## config.mk

```make
export PLATFORM = asap7
export DESIGN_NAME = systolic_feeder
export DESIGN_NICKNAME = d
export VERILOG_FILES = /design/src/rtl/systolic_pkg.sv /design/src/rtl/skew_line.sv /design/src/rtl/systolic_feeder.sv
export SDC_FILE = /design/constraint.sdc
export NUM_CORES = 1
export LEC_CHECK = 0
export ABC_AREA = 0
export BUFFER_PORTS_ARGS = -buffer_cell BUFx2_ASAP7_75t_R
export CORE_MARGIN = 1.5
export CORE_UTILIZATION = 51
export CORNER = BC
export CTS_BUF_LIST = BUFx8_ASAP7_75t_R
export DETAILED_ROUTE_END_ITERATION = 12
export PLACE_DENSITY = 0.82
export SYNTH_ARGS = -nofsm -noshare
export SYNTH_HDL_FRONTEND = slang
export SYNTH_HIERARCHICAL = 1
export SYNTH_MINIMUM_KEEP_SIZE = 0
export SYNTH_SLANG_ARGS = --single-unit
```

## constraint.sdc

```tcl
# times in ps, capacitances in fF
create_clock -name clk_i -period 260 [get_ports clk_i]
set_input_delay 13 -clock clk_i [delete_from_list [all_inputs] [get_ports clk_i]]
set_output_delay 13 -clock clk_i [all_outputs]
set_load 10 [all_outputs]
```

## src/rtl/systolic_pkg.sv

```systemverilog
// systolic_pkg: shared FSM state type, default widths and drain-length helper
// for the systolic feeder, PE and array top.
package systolic_pkg;

    localparam int DEF_DATA_WIDTH = 8;
    localparam int DEF_N          = 4;
    localparam int DEF_LEN_W      = 16;

    typedef enum logic [1:0] {
        IDLE  = 2'd0,
        FEED  = 2'd1,
        DRAIN = 2'd2,
        DONE  = 2'd3
    } state_t;

    // Cycles after the last beat until the far-corner PE has seen its last operands.
    function automatic int drain_cycles(input int n);
        return 2 * n - 1;
    endfunction

endpackage

```

## src/rtl/skew_line.sv

```systemverilog
// skew_line: DEPTH-stage delay line for one lane, synchronously cleared to zero.
//   clk_i  clock
//   rst_i  synchronous active-high reset
//   d      lane input
//   q      lane input delayed by DEPTH cycles
module skew_line
    import systolic_pkg::*;
#(
    parameter int DATA_WIDTH = DEF_DATA_WIDTH,
    parameter int DEPTH      = 1
) (
    input  logic                  clk_i,
    input  logic                  rst_i,
    input  logic [DATA_WIDTH-1:0] d,
    output logic [DATA_WIDTH-1:0] q
);

    logic [DATA_WIDTH-1:0] pipe [DEPTH];

    always_ff @(posedge clk_i) begin
        if (rst_i) begin
            for (int i = 0; i < DEPTH; i++) pipe[i] <= '0;
        end else begin
            pipe[0] <= d;
            for (int i = 1; i < DEPTH; i++) pipe[i] <= pipe[i-1];
        end
    end

    assign q = pipe[DEPTH-1];

endmodule

```

## src/rtl/systolic_feeder.sv

```systemverilog
// systolic_feeder: accepts A/B beats over valid/ready, skews lane r by r+1 cycles
// onto the array edges and sequences start_operation through feed and drain.
//   clk_i, rst_i           clock, synchronous active-high reset
//   start_i, len_i         job start pulse and beat count (sampled in IDLE)
//   in_valid_i/in_ready_o  beat handshake
//   a_vec_i, b_vec_i       N packed lanes of DATA_WIDTH
//   a_row_o, b_col_o       skewed west/north edge lanes
//   start_operation_o      shared PE enable, high in FEED and DRAIN
//   busy_o, done_o         job active, one-cycle completion pulse
module systolic_feeder
    import systolic_pkg::*;
#(
    parameter int DATA_WIDTH = DEF_DATA_WIDTH,
    parameter int N          = DEF_N,
    parameter int LEN_W      = DEF_LEN_W
) (
    input  logic                    clk_i,
    input  logic                    rst_i,
    input  logic                    start_i,
    input  logic [LEN_W-1:0]        len_i,
    input  logic                    in_valid_i,
    output logic                    in_ready_o,
    input  logic [N*DATA_WIDTH-1:0] a_vec_i,
    input  logic [N*DATA_WIDTH-1:0] b_vec_i,
    output logic [N*DATA_WIDTH-1:0] a_row_o,
    output logic [N*DATA_WIDTH-1:0] b_col_o,
    output logic                    start_operation_o,
    output logic                    busy_o,
    output logic                    done_o
);

    localparam int DRAIN_LEN = drain_cycles(N);
    localparam int CW        = $clog2(DRAIN_LEN + 1);

    state_t           state, next;
    logic [LEN_W-1:0] len_q, beat_cnt;
    logic [CW-1:0]    drain_cnt;
    logic             accept, last_beat, drain_end;

    assign accept    = in_valid_i & in_ready_o;
    // Comparing against len-1 keeps a full-range length from wrapping the counter.
    assign last_beat = beat_cnt == len_q - LEN_W'(1);
    assign drain_end = drain_cnt == CW'(DRAIN_LEN - 1);

    always_comb begin
        next = state;
        case (state)
            IDLE:    next = start_i ? (len_i == '0 ? DONE : FEED) : IDLE;
            FEED:    next = accept && last_beat ? DRAIN : FEED;
            DRAIN:   next = drain_end ? DONE : DRAIN;
            default: next = IDLE;
        endcase
    end

    // Outputs are registered from the next state so they line up with the state register.
    always_ff @(posedge clk_i) begin
        if (rst_i) begin
            state             <= IDLE;
            len_q             <= '0;
            beat_cnt          <= '0;
            drain_cnt         <= '0;
            in_ready_o        <= 1'b0;
            busy_o            <= 1'b0;
            start_operation_o <= 1'b0;
            done_o            <= 1'b0;
        end else begin
            state <= next;
            if (state == IDLE && start_i) begin
                len_q    <= len_i;
                beat_cnt <= '0;
            end else if (accept) begin
                beat_cnt <= beat_cnt + LEN_W'(1);
            end
            drain_cnt         <= state == DRAIN ? drain_cnt + CW'(1) : '0;
            in_ready_o        <= next == FEED;
            busy_o            <= next == FEED || next == DRAIN;
            start_operation_o <= next == FEED || next == DRAIN;
            done_o            <= next == DONE;
        end
    end

    // Unaccepted cycles inject zeros so PEs see bubbles as no-ops.
    for (genvar r = 0; r < N; r++) begin : g_lane
        skew_line #(.DATA_WIDTH(DATA_WIDTH), .DEPTH(r + 1)) a_line (
            .clk_i (clk_i),
            .rst_i (rst_i),
            .d     (accept ? a_vec_i[r*DATA_WIDTH +: DATA_WIDTH] : '0),
            .q     (a_row_o[r*DATA_WIDTH +: DATA_WIDTH])
        );
        skew_line #(.DATA_WIDTH(DATA_WIDTH), .DEPTH(r + 1)) b_line (
            .clk_i (clk_i),
            .rst_i (rst_i),
            .d     (accept ? b_vec_i[r*DATA_WIDTH +: DATA_WIDTH] : '0),
            .q     (b_col_o[r*DATA_WIDTH +: DATA_WIDTH])
        );
    end

endmodule

```

==> impl_metrics.csv <==
group,metric,value,unit
logic_synthesis,synth_cells,765,
place,numPortBuffers,151,
timing,slew_violations,0,
clock_tree,clk_latency,55,ps
logic_synthesis,synth.yosys.seq_area_share,51.7,%
critical_path,rr_worst_depth,7,
clock_tree,cts_root_buf,"BUFx8",
cells_and_area,nNetsFinal,1131,
logic_synthesis,synth-main-ff-cell,"DFFHQNx1",
routing,wl_per_cell,1.72,um
cells_and_area,drive_gt1_share,53.1,%
critical_path,r2r_start,"beat_cnt[3]",
timing,setup_viol,0,
logic_synthesis,synth-seq-cells,200,
routing,drt_wl_total,2010,um
logic_synthesis,synth_area,113,um^2
global_route,grt_max_degree,66,
timing,hold_ws,1.29,ps
logic_synthesis,async_reset_ff_share,0,%
cells_and_area,regArea,58.3,um^2
cells_and_area,mostFrequentLayoutCell,"BUFx2",
routing,vias_per_cell,6.04,
timing,fmax,4070,MHz
timing,relSlewSlack,46.8,%
floorplanning,row_count,54,
timing,fin_skew,8.64,ps
clock_tree,cts_tree,"done",
cells_and_area,diodes,0,
cells_and_area,layout.cells.non_filler,1168,
critical_path,worstSetupEndpointType,"flop",
clock_tree,clk_pin_slew,19,ps
global_route,grt_pass1_vias,6941,
clock_tree,numClockSinks,200,
timing,rsz0062_at_grt,"false",
floorplanning,io_pins,152,
global_route,grt_pass1_wl,3220,um
global_route,grt_overflow,0,
clock_tree,htreeDepth,4,
run_status,status,"finished clean",
critical_path,start_kind,"flop",
routing,via_count,7055,
logic_synthesis,avgSynthCellArea,0.148,um^2
place,dp_hpwl,1310,um
clock_tree,cts_buffers,17,
timing,fin_crit_sh,94.5,%
critical_path,crit_arrival,290,ps
timing,worstMarginPinSlew,170,ps
power_and_ir_drop,p_total,2.41,mW
power_and_ir_drop,p_leak,85.2,nW
clock_tree,cts_setup_buffers,0,
floorplanning,die_area,320,um^2
floorplanning,die_w,17.9,um
routing,drtPass1Iterations,4,
cells_and_area,syn2layout_area_growth,24.8,%
critical_path,crit_type,"reg -> reg",
routing,drc,0,
logic_synthesis,synth_nets,849,
critical_path,cp.required,305,ps
routing,drtIter0Drc,141,
hold_path,worstHoldPathType,"in -> reg",
timing,hold_viol,0,
floorplanning,die_h,17.9,um
critical_path,regToRegEndpoint,"beat_cnt[15]",
floorplanning,start_util,52.1,%
place,dp_cells,968,
power_and_ir_drop,peakVddDrop,6080,uV
place,place_area,121,um^2
power_and_ir_drop,power-per-cell-area,17100,mW/mm^2
cells_and_area,finalInstanceArea,141,um^2
cells_and_area,fin_util,65.1,%
global_route,track_usage,7.70,%
timing,post-route-min-period,246,ps
logic_synthesis,synth_cell_type_count,33,
critical_path,critPathLaunch,"beat_cnt[3]",
routing,drtAntennaViolNets,0,
cells_and_area,multiInputGateArea,42.8,um^2
floorplanning,coreArea,217,um^2
clock_tree,clock_path_buffers,2,
timing,fin_ws,14.4,ps
job,drv_cap,0,
critical_path,rrSetupSlack,14,ps
cells_and_area,fill_cells,841,
place,place_congestion,0.547,
cells_and_area,layout_common_cells,"BUFx2, DFFHQNx1, INVx1",
critical_path,path_max_fanout,3,
critical_path,crit_end,"beat_cnt[15]",
timing,tns,0,ps
logic_synthesis,yosys_warnings,42,
place,pre_cts_ws,13.6,ps
how the worst min path moves through the flow:
| stage | from | to | slack [ps] | cells past startpoint |
|---|---|---|---|---|
| finish | start_i | busy_o | 1 | 4 |
| global route | len_i[10] | len_q[10] | 0.03 | 4 |
| CTS | in_valid_i | beat_cnt[4] | 2 | 5 |
| detailed placement | g_lane[3].b_line/pipe[2][0] | g_lane[3].b_line/pipe[3][0] | 33 | 1 |
| global placement | g_lane[1].a_line/pipe[0][6] | g_lane[1].a_line/pipe[0][14] | 33 | 1 |
| floorplan | rst_i | state[0] | 8 | 1 |
cell families (layout without fill, tap and decap cells):
group / after synthesis / in the layout / share of synthesized area (%)
simple gates: 341 / 341 / 31.2
flops: 200 / 200 / 51.7
buf+inv: 168 / 463 / 10.4
compound gates: 35 / 35 / 3.72
xor+xnor: 21 / 21 / 2.98
synthesized netlist by cell type, types with 3 or more instances:
| cell type | instances | area share [%] |
|---|---|---|
| OR3x1 | 15 | 1.2 |
| DFFHQNx1 | 200 | 52 |
| XOR2x2 | 8 | 1.1 |
| OR5x1 | 3 | 0.31 |
| OR2x2 | 8 | 0.62 |
| BUFx2 | 59 | 3.8 |
| NAND3x1 | 6 | 0.85 |
| AND3x1 | 81 | 6.3 |
| NOR2x1 | 37 | 2.9 |
| XNOR2x2 | 13 | 1.8 |
| BUFx12f | 8 | 1.9 |
| OAI21x1 | 4 | 0.41 |
| INVx3 | 4 | 0.26 |
| NOR2x2 | 60 | 7.7 |
| OA21x2 | 4 | 0.36 |
| OA211x2 | 17 | 1.8 |
| OR4x1 | 8 | 0.72 |
| AND4x1 | 9 | 0.81 |
| AND2x2 | 59 | 4.6 |
| NAND2x1 | 32 | 2.5 |
| AND5x1 | 6 | 0.62 |
| BUFx6f | 5 | 0.65 |
| INVx1 | 88 | 3.4 |
| AND2x4 | 17 | 2.2 |
power by group:
| group | internal, mW | switching (mW) |
|---|---|---|
| logic | 0.155 | 0.151 |
| registers | 1.19 | 0.0196 |
| clock network | 0.371 | 0.528 |
| total | 1.71 | 0.699 |
state kept, by name, indices dropped and copies added, names as in the netlist:
signal and count:
beat_cnt 16, g_lane.b_line/pipe 80, len_q 16, in_ready_o 1, g_lane.a_line/pipe 80, busy_o 1
done_o 1, state 2, drain_cnt 3
worst max-delay path, cell delays in order (launching register included):
cell and delay [ps]:
DFFHQNx1 40, OR4x1 31, OR4x1 30, OR4x1 34, OR5x1 41, OR2x2 22
XOR2x2 25, AND2x4 13
repair_timing:
action	in CTS	in global routing
hold buffers	164	4
endpoints found under the setup margin	0	0
gates resized for setup	0	0
endpoints found under the hold margin	91	4
routing by layer:
| layer | wire, um | share of wire [%] | GRT usage, % |
|---|---|---|---|
| M7 | 0 | 0 | 0 |
| M2 | 698 | 35 | 15.0 |
| M5 | 105 | 5.2 | 2.84 |
| M6 | 0 | 0 | 0 |
| M4 | 152 | 7.6 | 2.62 |
| M3 | 1060 | 52 | 16.9 |
cell type report:
class                           count  area share, %
Sequential cell                   200           41.4
Inverter                           96           3.27
Multi-Input combinational cell    397           30.4
Clock buffer                       17           2.11
Tap cell                          108           2.23
Clock inverter                     15           3.05
Timing Repair Buffer              335           17.6
(Power assumes the default switching activity.)
